--- src/rtl/apb_master_bridge.sv ---
// Request/response to APB master bridge: one transfer in flight, SETUP -> ACCESS -> RESP.
// Minimum three cycles accept-to-response; RESP holds under rsp_ready_i backpressure; optional ACCESS timeout.
module apb_master_bridge #(
  parameter int APB_ADDR_WIDTH = 32,
  parameter int APB_DATA_WIDTH = 32,
  parameter int TIMEOUT_CYCLES = 16
) (
  input  logic                      clk_i,
  input  logic                      rst_i,
  input  logic                      req_valid_i,
  output logic                      req_ready_o,
  input  logic [APB_ADDR_WIDTH-1:0] req_addr_i,
  input  logic                      req_write_i,
  input  logic [APB_DATA_WIDTH-1:0] req_wdata_i,
  output logic                      rsp_valid_o,
  input  logic                      rsp_ready_i,
  output logic [APB_DATA_WIDTH-1:0] rsp_rdata_o,
  output logic                      rsp_err_o,
  output logic                      rsp_timeout_o,
  output logic                      psel_o,
  output logic                      penable_o,
  output logic [APB_ADDR_WIDTH-1:0] paddr_o,
  output logic                      pwrite_o,
  output logic [APB_DATA_WIDTH-1:0] pwdata_o,
  input  logic [APB_DATA_WIDTH-1:0] prdata_i,
  input  logic                      pready_i,
  input  logic                      pslverr_i
);

  localparam bit TO_EN = (TIMEOUT_CYCLES > 0);
  localparam int CNT_W = TO_EN ? $clog2(TIMEOUT_CYCLES + 1) : 1;
  localparam logic [CNT_W-1:0] CNT_LAST = TO_EN ? CNT_W'(TIMEOUT_CYCLES - 1) : '0;

  typedef enum logic [1:0] {
    IDLE,
    SETUP,
    ACCESS,
    RESP
  } state_t;

  state_t                    r_state;
  state_t                    w_next;
  logic                      r_req_ready;
  logic [APB_ADDR_WIDTH-1:0] r_addr;
  logic                      r_write;
  logic [APB_DATA_WIDTH-1:0] r_wdata;
  logic [APB_DATA_WIDTH-1:0] r_rdata;
  logic                      r_err;
  logic                      r_timeout;
  logic [CNT_W-1:0]          r_cnt;
  logic                      w_accept;
  logic                      w_timeout_hit;

  assign w_accept      = r_req_ready & req_valid_i;
  // r_cnt holds the number of earlier stalled ACCESS cycles, so this is the last allowed one
  assign w_timeout_hit = TO_EN && (r_cnt == CNT_LAST);

  always_comb begin
    w_next = r_state;
    case (r_state)
      IDLE:    if (w_accept) w_next = SETUP;
      SETUP:   w_next = ACCESS;
      ACCESS:  if (pready_i || w_timeout_hit) w_next = RESP;
      RESP:    if (rsp_ready_i) w_next = IDLE;
      default: w_next = IDLE;
    endcase
  end

  always_ff @(posedge clk_i or posedge rst_i) begin
    if (rst_i) begin
      r_state     <= IDLE;
      r_req_ready <= 1'b0;
    end else begin
      r_state     <= w_next;
      r_req_ready <= (w_next == IDLE);
    end
  end

  always_ff @(posedge clk_i or posedge rst_i) begin
    if (rst_i) begin
      r_addr    <= '0;
      r_write   <= 1'b0;
      r_wdata   <= '0;
      r_rdata   <= '0;
      r_err     <= 1'b0;
      r_timeout <= 1'b0;
      r_cnt     <= '0;
    end else begin
      if (r_state == IDLE && w_accept) begin
        r_addr  <= req_addr_i;
        r_write <= req_write_i;
        r_wdata <= req_wdata_i;
        r_cnt   <= '0;
      end
      if (r_state == ACCESS) begin
        if (pready_i) begin
          r_err     <= pslverr_i;
          r_rdata   <= r_write ? '0 : prdata_i;
          r_timeout <= 1'b0;
        end else begin
          r_cnt <= r_cnt + 1'b1;
          if (w_timeout_hit) begin
            r_err     <= 1'b1;
            r_rdata   <= '0;
            r_timeout <= 1'b1;
          end
        end
      end
    end
  end

  // Strobes decode straight from state so an async reset drops them in the same cycle
  assign psel_o        = (r_state == SETUP) || (r_state == ACCESS);
  assign penable_o     = (r_state == ACCESS);
  assign rsp_valid_o   = (r_state == RESP);
  assign req_ready_o   = r_req_ready;
  assign paddr_o       = r_addr;
  assign pwrite_o      = r_write;
  assign pwdata_o      = r_wdata;
  assign rsp_rdata_o   = r_rdata;
  assign rsp_err_o     = r_err;
  assign rsp_timeout_o = r_timeout;

endmodule

--- config.mk ---
export PLATFORM = asap7
export DESIGN_NAME = apb_master_bridge
export DESIGN_NICKNAME = d
export VERILOG_FILES = /design/src/rtl/apb_master_bridge.sv
export SDC_FILE = /design/constraint.sdc
export NUM_CORES = 1
export LEC_CHECK = 0
export BUFFER_PORTS_ARGS = -buffer_cell BUFx2_ASAP7_75t_R
export CAP_MARGIN = 10
export CORE_ASPECT_RATIO = 0.6
export CORE_UTILIZATION = 54
export CORNER = BC
export DETAILED_ROUTE_END_ITERATION = 8
export PLACE_DENSITY = 0.95
export SLEW_MARGIN = 25
export SYNTH_ARGS = -nofsm -noshare
export SYNTH_HDL_FRONTEND = slang
export SYNTH_SLANG_ARGS = --single-unit
--- constraint.sdc ---
# times in ps, capacitances in fF
create_clock -name clk_i -period 430 [get_ports clk_i]
set_input_delay 21.5 -clock clk_i [delete_from_list [all_inputs] [get_ports clk_i]]
set_output_delay 21.5 -clock clk_i [all_outputs]
set_load 1 [all_outputs]
==> results by group, run 1 <==
Setup path
  – R2R setup slack: 151 ps
  – Crit-path leading delay family: simple AND/OR/NAND/NOR gates
  – Worst R2R Start: r_state[1]
  – R2R depth: 4
  – Crit path DAT: 324 ps
  – CP Cell Sequence: AND4x1 -> BUFx6f -> NOR2x1 -> AO32x1
  – Crit path max-delay cell type: AND4x1
  – Worst path max stage delay: 79 ps
  – CP Launch Type: register
  – CP endpoint kind: register
  – Critical R2R Capture: r_cnt[2]
  – Buf+Inv Stages, Crit Path: 1
  – Required @ worst endpoint: 475 ps
  – Crit Path Max Fanout: 46
  – CP Class: reg2reg

Logic synthesis
  – #FFs+latches synth: 107
  – Sequential area share after synthesis: 59.9%
  – Share of the synthesized area in the top cell type: 59.9%
  – Synth cell types: 24
  – Synthesized area per cell: 0.153 sq um
  – Synth area leaders: DFFASRHQNx1 (60%), OA21x2 (10%), OR2x2 (8.4%)
  – Cell taking the most area after synthesis: DFFASRHQNx1
  – Cell count after synthesis: 442
  – Post-synthesis cell area: 67.7 sq um
  – YS warnings: 1

Global routing
  – M2 Resource Use GR: 24.7%
  – M4 Use GR: 5.30%
  – Vias in the first global route: 5,972
  – Global route hottest layer: M3
  – Largest net degree at the start of global routing: 72
  – First-pass GRT wire length: 2840 um
  – M3 usage: 27.4%
  – GRT Residual Overflow: 0
  – Total track usage: 12.7%

Finish
  – Fillcell total: 485
  – Area growth, synth to finish: 45.9%
  – Fin util: 81.8%
  – FF/Latch Area: 40.6 sq um
  – Fraction of layout cells with a size suffix above 1: 56.4%
  – Multi-input logic area: 19.6 sq um
  – Ant diodes: 0
  – Final std cells w/o fill: 942
  – Final #Nets: 978
  – Post-route cell area: 98.7 sq um

Floorplan
  – FP Rows: 31
  – Die area: 176 sq um
  – Die height: 10.7 um
  – Initial core utilization: 56.1%
  – Horiz. Die Dim: 16.5 um
  – Top Ports: 206
  – Core area: 121 sq um

Route
  – DR vias: 6,007
  – Drt pass-1 iters: 4
  – DR DRC count: 0
  – Vias per cell: 6.38
  – DRT Wirelength: 1840 um
  – Wire length per cell: 1.95 um
  – Detail Route Antenna Nets: 0
  – DR iter-0 viols: 168

Timing
  – Fin worst setup slack: 151 ps
  – Crit path time final: 279 ps
  – Hold Fails Final Rpt: 0
  – Clock Skews: 3.50 ps
  – Rel. slew slack: 47.2%
  – Fmax: 3.59 GHz
  – Crit share post-route: 64.8%
  – RSZ-0062 raised after global routing: false
  – Worst slew pin tran: 169 ps
  – Fin Hold WS: 2.65 ps
  – Final setup vio count: 0
  – Slew Limit Fails: 0
  – Setup TNS: 0 ps

Power
  – Pwr Density: 17,300 nW/um^2
  – Lkg Pwr: 46.2 nW
  – Pwr Total: 1.71 mW
  – Peak supply drop: 4.84 mV

Placement
  – Placed Instances: 792
  – DP Area: 86.9 sq um
  – Detail Placement HPWL: 1210 um
  – Input/output buffers: 205
  – Place WS: 179 ps
  – GP Congestion: 0.557

Job
  – Max-capacitance violation count: 0

Clock tree
  – CTS tree: done
  – Clock sink count: 107
  – H-tree depth: 3
  – Skew-Pair Late Insertion Delay: 50 ps
  – Number of CTS-inserted buffers: 9
  – Post-CTS setup buffer count: 0
  – Clock-pin slew on the worst setup and hold paths: 24 ps
  – Gates resized, CTS repair: 0
  – Clk buf depth: 2
  – Root Driver: BUFx4

Outcome
  – Status: complete, no violations

Hold path
  – HP Class: in2async
layout by cell type, fill, tap and decap left out, types with 2 or more instances in the layout:
cell type / instances
BUFx4: 9
TIEHIx1: 107
AND2x2: 2
AND3x1: 3
OR3x1: 3
OR4x1: 3
AO32x1: 34
INVx3: 3
OR2x2: 65
AO21x1: 4
BUFx2: 339
BUFx6f: 2
NAND2x1: 2
AOI21x1: 3
OA21x2: 66
OAI21x1: 2
DFFASRHQNx1: 107
NOR2x1: 5
INVx2: 3
INVx1: 109
sequential cells by signal, summed over array words and instances (netlist names):
name	cells
req_ready_o	1
rsp_err_o	1
rsp_timeout_o	1
pwrite_o	1
r_cnt	5
paddr_o	32
rsp_rdata_o	32
pwdata_o	32
r_state	2
routing by layer:
layer,share of wire (%),wire length (um)
M5,7.1,130
M3,50,913
M7,0,0
M6,0,0
M4,16,293
M2,27,501
cell type report:
cell class                      count  share of cell area (%)
Clock inverter                      6                    1.00
Sequential cell                   107                    41.1
Multi-Input combinational cell    196                    19.8
Clock buffer                       10                    1.11
Timing Repair Buffer              342                    25.4
Tap cell                           62                    1.83
Tie cell                          107                    4.74
Inverter                          112                    5.01
cell families (layout without fill, tap and decap cells):
logic type,after synthesis,after routing,share of synthesized area (%)
simple gates,84,84,10.9
buf+inv,138,470,11.1
other cells,1,107,0.0646
xor+xnor,1,1,0.237
flops,107,107,59.9
compound gates,111,111,17.7
repair_timing:
item | CTS | global route
endpoints found under the setup margin | 0 | 0
hold buffers | 134 | 0
hold endpoints to repair | 136 | 0
how the worst max path moves through the flow:
stage	startpoint	end	cells past startpoint
floorplan	rst_i	paddr_o[0]	1
global placement	r_state[1]	r_cnt[3]	4
detailed placement	r_state[1]	r_cnt[3]	4
CTS	r_state[1]	r_cnt[2]	4
global route	r_state[1]	r_cnt[2]	4
finish	r_state[1]	r_cnt[2]	4
cells in the mapped netlist:
master	instances
AND2x2	2
AND3x1	3
AND4x1	1
AO21x1	4
AO32x1	34
AOI21x1	3
AOI22x1	1
BUFx2	13
BUFx3	4
BUFx4f	1
BUFx6f	8
DFFASRHQNx1	107
INVx1	110
INVx2	2
NAND2x1	2
NOR2x1	5
OA21x2	66
OA31x2	1
OAI21x1	2
OR2x2	65
OR3x1	3
OR4x1	3
TIEHIx1	1
XOR2x2	1
tightest hold or removal path, stage by stage:
cell and delay, ps:
BUFx2 10, BUFx2 13, INVx2 38
power by group:
part	internal [mW]	switching (mW)	total [mW]
sequential	0.645	0.0897	0.735
clock	0.0720	0.131	0.203
combinational	0.418	0.353	0.771
total	1.13	0.574	1.71
Note: power is estimated with default switching activity, not from simulation.
==> run 2, diff against run 1 <==
Settings changed: CORE_UTILIZATION 54 to 50, PLACE_DENSITY 0.95 to 0.89.
Clock period 430 ps to 270 ps, I/O delays scaled along.
==> results by group, run 2 (same netlist as run 1, synthesis figures left out) <==
Outcome
  – Status: complete, no violations (unchanged)

Timing
  – Slew Limit Fails: 0 (unchanged)
  – Setup TNS: 0 ps (unchanged)
  – Crit path time final: 232 ps (was 279 ps)
  – Final setup vio count: 0 (unchanged)
  – Hold Fails Final Rpt: 0 (unchanged)
  – Crit share post-route: 86.0% (was 64.8%)
  – Fmax: 4.31 GHz (was 3.59 GHz)
  – Worst slew pin tran: 153 ps (was 169 ps)
  – Clock Skews: 5.04 ps (was 3.50 ps)
  – RSZ-0062 raised after global routing: false (unchanged)
  – Rel. slew slack: 52.3% (was 47.2%)

Floorplan
  – Core area: 133 sq um (was 121 sq um)
  – Top Ports: 206 (unchanged)
  – Die area: 187 sq um (was 176 sq um)
  – FP Rows: 33 (was 31)
  – Initial core utilization: 50.8% (was 56.1%)
  – Die height: 11.0 um (was 10.7 um)
  – Horiz. Die Dim: 17.0 um (was 16.5 um)

Finish
  – Ant diodes: 0 (unchanged)
  – Final #Nets: 1,081 (was 978)
  – Final std cells w/o fill: 1,049 (was 942)
  – Post-route cell area: 107 sq um (was 98.7 sq um)
  – Commonest non-fill, non-tap cell in the layout: BUFx2 (unchanged)
  – FF/Latch Area: 40.6 sq um (unchanged)
  – Most frequent cells in the layout: BUFx2 (439), INVx1 (109), DFFASRHQNx1 (107), TIEHIx1 (107), OA21x2 (66) (was BUFx2 (339), INVx1 (109), DFFASRHQNx1 (107), TIEHIx1 (107), OA21x2 (66))
  – Fraction of layout cells with a size suffix above 1: 60.9% (was 56.4%)
  – Area growth, synth to finish: 58.0% (was 45.9%)
  – Multi-input logic area: 19.6 sq um (unchanged)
  – Fillcell total: 496 (was 485)

Power
  – Combinational fraction of design power: 47.6% (was 45.1%)
  – Internal power: 1.94 mW (was 1.13 mW)
  – Switch Pwr: 977 uW (was 574 uW)
  – Lkg Pwr: 51.1 nW (was 46.2 nW)
  – Switch share: 33.5% (was 33.6%)
  – Peak supply drop: 7.78 mV (was 4.84 mV)
  – Pwr Density: 27,300 nW/um^2 (was 17,300 nW/um^2)
  – Seq pwr share: 39.8% (was 43.0%)
  – Clk network pwr share: 12.6% (was 11.9%)

Global routing
  – GRT Residual Overflow: 0 (unchanged)
  – Largest net degree at the start of global routing: 108 (was 72)
  – Total track usage: 12.0% (was 12.7%)
  – First-pass GRT wire length: 2880 um (was 2840 um)
  – Vias in the first global route: 5,930 (was 5,972)

Clock tree
  – Number of CTS-inserted buffers: 9 (unchanged)
  – Gates resized, CTS repair: 0 (unchanged)
  – Skew-Pair Late Insertion Delay: 51 ps (was 50 ps)
  – Root Driver: BUFx4 (unchanged)
  – H-tree depth: 3 (unchanged)
  – Clock-pin slew on the worst setup and hold paths: 26 ps (was 24 ps)
  – Clock sink count: 107 (unchanged)
  – Clk buf depth: 2 (unchanged)
  – CTS tree: done (unchanged)

Setup path
  – Critical R2R Capture: rsp_rdata_o[28] (was r_cnt[2])
  – Required @ worst endpoint: 309 ps (was 475 ps)
  – Worst path max stage delay: 65 ps (was 79 ps)
  – Worst R2R Start: r_cnt[1] (was r_state[1])
  – Crit path max-delay cell type: OAI21x1 (was AND4x1)
  – Crit Path Max Fanout: 33 (was 46)
  – CP endpoint kind: register (unchanged)
  – Crit path DAT: 271 ps (was 324 ps)
  – R2R depth: 5 (was 4)
  – CP Launch Type: register (unchanged)
  – R2R setup slack: 38 ps (was 151 ps)
  – CP Cell Sequence: OR4x1 -> NOR2x1 -> OAI21x1 -> AO32x1 -> BUFx2 (was AND4x1 -> BUFx6f -> NOR2x1 -> AO32x1)
  – CP Class: reg2reg (unchanged)

Route
  – DRT Wirelength: 2030 um (was 1840 um)
  – Vias per cell: 6.20 (was 6.38)
  – M3 WL post-DR: 1060 um (was 913 um)
  – Wire length per cell: 1.94 um (was 1.95 um)
  – Drt pass-1 iters: 4 (unchanged)
  – DR DRC count: 0 (unchanged)
  – DR vias: 6,509 (was 6,007)
  – DR iter-0 viols: 128 (was 168)
  – Detail Route Antenna Nets: 0 (unchanged)
  – M4 wire length: 298 um (was 293 um)
  – Wl on M2: 555 um (was 501 um)

Placement
  – Detail Placement HPWL: 1170 um (was 1210 um)
  – Input/output buffers: 205 (unchanged)
  – DP Area: 87.3 sq um (was 86.9 sq um)
  – Placed Instances: 799 (was 792)
  – GP Congestion: 0.551 (was 0.557)

Job
  – Max-capacitance violation count: 0 (unchanged)

Hold path
  – HP Class: in2async (unchanged)
[run 2: area by class of cell]
class / instances / area share [%]
clock inverter: 5 / 1.13
timing repair buffer: 445 / 30.5
tie: 107 / 4.38
clock buffer: 11 / 1.30
tap: 66 / 1.80
inverter: 112 / 4.62
sequential: 107 / 37.9
multi-input combinational: 196 / 18.3
[run 2: per-stage QoR]
stage               total power, mW  setup slack (ps)  utilization [%]  hold WS (ps)
finish                         2.92              37.9             80.2         0.116
global route                   3.00              37.6             80.2         0.695
CTS                            2.85              47.7             76.4         -15.2
detailed placement             2.36              64.9             65.5          28.2
global placement               2.33              72.1             65.5          27.8
floorplan                      1.93              59.3                -          14.3
[run 2: power by group through the flow]
stage / combinational, mW / clock [mW] / sequential, mW
after floorplan: 0.791 / 0 / 1.14
after global placement: 1.16 / 0 / 1.17
after detailed placement: 1.18 / 0 / 1.17
after CTS: 1.33 / 0.369 / 1.15
after global routing: 1.44 / 0.384 / 1.17
final: 1.39 / 0.367 / 1.16
[run 2: routing by layer]
| layer | track usage [%] | vias up | share of wire [%] |
|---|---|---|---|
| M4 | 5.07 | 148 | 15 |
| M7 | 0 | - | 0 |
| M1 | - | 2350 | - |
| M2 | 23.7 | 3360 | 27 |
| M3 | 25.7 | 651 | 52 |
| M5 | 4.16 | 0 | 5.8 |
| M6 | 0 | 0 | 0 |
[run 2: what timing repair did]
action / in CTS / in global routing
setup buffers: 0 / 0
hold buffers: 165 / 69
hold endpoints to repair: 133 / 59
[run 2: worst max path at each step]
stage                          start         endpoint  slack, ps  depth (start not counted)
after global placement      r_cnt[3]  rsp_rdata_o[21]         72                          4
after global routing      r_state[1]  rsp_rdata_o[28]         38                          5
after CTS                   r_cnt[0]  rsp_rdata_o[19]         48                          5
after detailed placement    r_cnt[1]  rsp_rdata_o[11]         65                          4
after floorplan                rst_i       paddr_o[0]         59                          1
final                       r_cnt[1]  rsp_rdata_o[28]         38                          5
[run 2: worst max-delay path, delay by kind of cell (launching register included)]
| kind | cells | cell delay (ps) |
|---|---|---|
| AOI/OAI and AO/OA | 2 | 104 |
| buffers and inverters | 1 | 15 |
| DFF | 1 | 51 |
| and+or+nand+nor | 2 | 41 |
==> run 3, diff against run 2 <==
Settings changed: CORE_UTILIZATION 50 to 25, CTS_CLUSTER_SIZE set to 25, PLACE_DENSITY 0.89 to 0.56.
==> results by group, run 3 (same netlist as run 1, synthesis figures left out) <==
Outcome
  – Status: complete, no violations (unchanged)

Timing
  – Rel. slew slack: 48.4% (was 52.3%)
  – Crit path time final: 238 ps (was 232 ps)
  – Slew Limit Fails: 0 (unchanged)
  – Setup TNS: 0 ps (unchanged)
  – Final setup vio count: 0 (unchanged)
  – Fin worst setup slack: 32.5 ps (was 37.9 ps)
  – Crit share post-route: 88.0% (was 86.0%)
  – Worst slew pin tran: 165 ps (was 153 ps)
  – Hold Fails Final Rpt: 0 (unchanged)
  – RSZ-0062 raised after global routing: false (unchanged)
  – Fmax: 4.21 GHz (was 4.31 GHz)
  – Clock Skews: 3.99 ps (was 5.04 ps)
  – Fin Hold WS: 3.92 ps (was 0.116 ps)

Clock tree
  – Clk buf depth: 2 (unchanged)
  – Post-CTS setup buffer count: 0 (unchanged)
  – Clock sink count: 107 (unchanged)
  – Number of CTS-inserted buffers: 9 (unchanged)
  – H-tree depth: 3 (unchanged)
  – CTS tree: done (unchanged)
  – Clock-pin slew on the worst setup and hold paths: 22 ps (was 26 ps)
  – Skew-Pair Late Insertion Delay: 52 ps (was 51 ps)
  – Root Driver: BUFx4 (unchanged)

Hold path
  – HP Class: in2async (unchanged)

Floorplan
  – Initial core utilization: 25.7% (was 50.8%)
  – Horiz. Die Dim: 23.2 um (was 17.0 um)
  – Die height: 14.7 um (was 11.0 um)
  – Top Ports: 206 (unchanged)
  – Core area: 263 sq um (was 133 sq um)
  – Die area: 343 sq um (was 187 sq um)
  – FP Rows: 46 (was 33)

Route
  – M4 wire length: 240 um (was 298 um)
  – DR DRC count: 0 (unchanged)
  – M3 WL post-DR: 834 um (was 1060 um)
  – Wl on M2: 734 um (was 555 um)
  – Wire length per cell: 1.78 um (was 1.94 um)
  – DR iter-0 viols: 77 (was 128)
  – DR vias: 6,116 (was 6,509)
  – DRT Wirelength: 1910 um (was 2030 um)
  – Drt pass-1 iters: 4 (unchanged)
  – Vias per cell: 5.68 (was 6.20)
  – DR top layer: M5 (unchanged)
  – Detail Route Antenna Nets: 0 (unchanged)

Finish
  – Most frequent cells in the layout: BUFx2 (440), INVx1 (109), DFFASRHQNx1 (107), TIEHIx1 (107), OA21x2 (66) (was BUFx2 (439), INVx1 (109), DFFASRHQNx1 (107), TIEHIx1 (107), OA21x2 (66))
  – Fraction of layout cells with a size suffix above 1: 61.1% (was 60.9%)
  – Commonest non-fill, non-tap cell in the layout: BUFx2 (unchanged)
  – Fin util: 40.8% (was 80.2%)
  – Area growth, synth to finish: 58.5% (was 58.0%)
  – Final std cells w/o fill: 1,077 (was 1,049)
  – Ant diodes: 0 (unchanged)
  – Final #Nets: 1,083 (was 1,081)

Job
  – Max-capacitance violation count: 0 (unchanged)

Placement
  – Detail Placement HPWL: 1250 um (was 1170 um)
  – Place WS: 56.3 ps (was 64.9 ps)
  – Placed Instances: 826 (was 799)
  – Input/output buffers: 205 (unchanged)
  – GP Congestion: 0.556 (was 0.551)

Setup path
  – CP Cell Sequence: OR4x1 -> NOR2x1 -> OAI21x1 -> AO32x1 -> BUFx2 (unchanged)
  – Crit Path Max Fanout: 33 (unchanged)
  – CP Launch Type: register (unchanged)
  – Required @ worst endpoint: 309 ps (about the same)
  – CP endpoint kind: register (unchanged)
  – Crit path DAT: 276 ps (was 271 ps)
  – Worst path max stage delay: 68 ps (was 65 ps)
  – CP Class: reg2reg (unchanged)
  – Crit path max-delay cell type: OAI21x1 (unchanged)

Power
  – Pwr Density: 26,900 nW/um^2 (was 27,300 nW/um^2)
  – Peak supply drop: 6.64 mV (was 7.78 mV)
  – Lkg Pwr: 51.4 nW (was 51.1 nW)

Global routing
  – First-pass GRT wire length: 2850 um (was 2880 um)
  – Vias in the first global route: 5,628 (was 5,930)
  – Total track usage: 6.70% (was 12.0%)
  – Largest net degree at the start of global routing: 108 (unchanged)
  – GRT Residual Overflow: 0 (unchanged)
run 3: cell count changes in the layout (fill, tap and decap cells not counted), sizes merged:
cell     before  now
CKINVDC       3    0
BUF         456  459
INV         114  116
run 3: final timing paths:
path,from,end,slack (ps),depth (start not counted)
worst max-delay path,r_cnt[3],rsp_rdata_o[20],32,5
worst min-delay path,rst_i,rsp_rdata_o[30],4,4
worst max register to register,r_cnt[3],rsp_rdata_o[20],32,5
max in group asynchronous,rst_i,rsp_err_o,228,4
min in group clk_i,pslverr_i,rsp_err_o,5,6
worst min register to register,rsp_err_o,rsp_err_o,42,1
run 3: through the flow:
step,cell area [sq um],power [mW]
4_1_cts,103,2.88
2_1_floorplan,72.3,1.93
6_report,107,2.88
5_1_grt,107,3.00
3_3_place_gp,88.2,2.36
3_5_place_dp,88.2,2.37
run 3: timing repair:
item / 4_1_cts / 5_1_grt
endpoints found under the hold margin: 144 / 57
gates resized for setup: 0 / 0
hold buffers: 170 / 65
run 3: routing by layer:
| metal | up-vias | GRT usage, % |
|---|---|---|
| M1 | 2354 | - |
| M2 | 3244 | 14.7 |
| M3 | 388 | 11.7 |
| M4 | 130 | 4.51 |
| M5 | 0 | 2.24 |
| M6 | 0 | 0 |
| M7 | - | 0 |
run 3: report_power, final:
group	internal, mW	switching [mW]
sequential	1.03	0.129
clock	0.156	0.208
combinational	0.772	0.590
total	1.96	0.928
run 3: cell type report:
| type | instances | area, sq um |
|---|---|---|
| Fill cell | 1338 | 156 |
| Sequential cell | 107 | 40.6 |
| Timing Repair Buffer | 447 | 32.9 |
| Multi-Input combinational cell | 196 | 19.6 |
| Inverter | 112 | 4.94 |
| Tie cell | 107 | 4.68 |
| Tap cell | 92 | 2.68 |
| Clock buffer | 12 | 1.56 |
| Clock inverter | 4 | 0.350 |
run 3: critical path, delay by kind of cell, from the launching register on:
family	cells	cell delay, ps
DFF	1	50
AOI/OAI and AO/OA	2	105
and+or+nand+nor	2	41
buffers and inverters	1	14
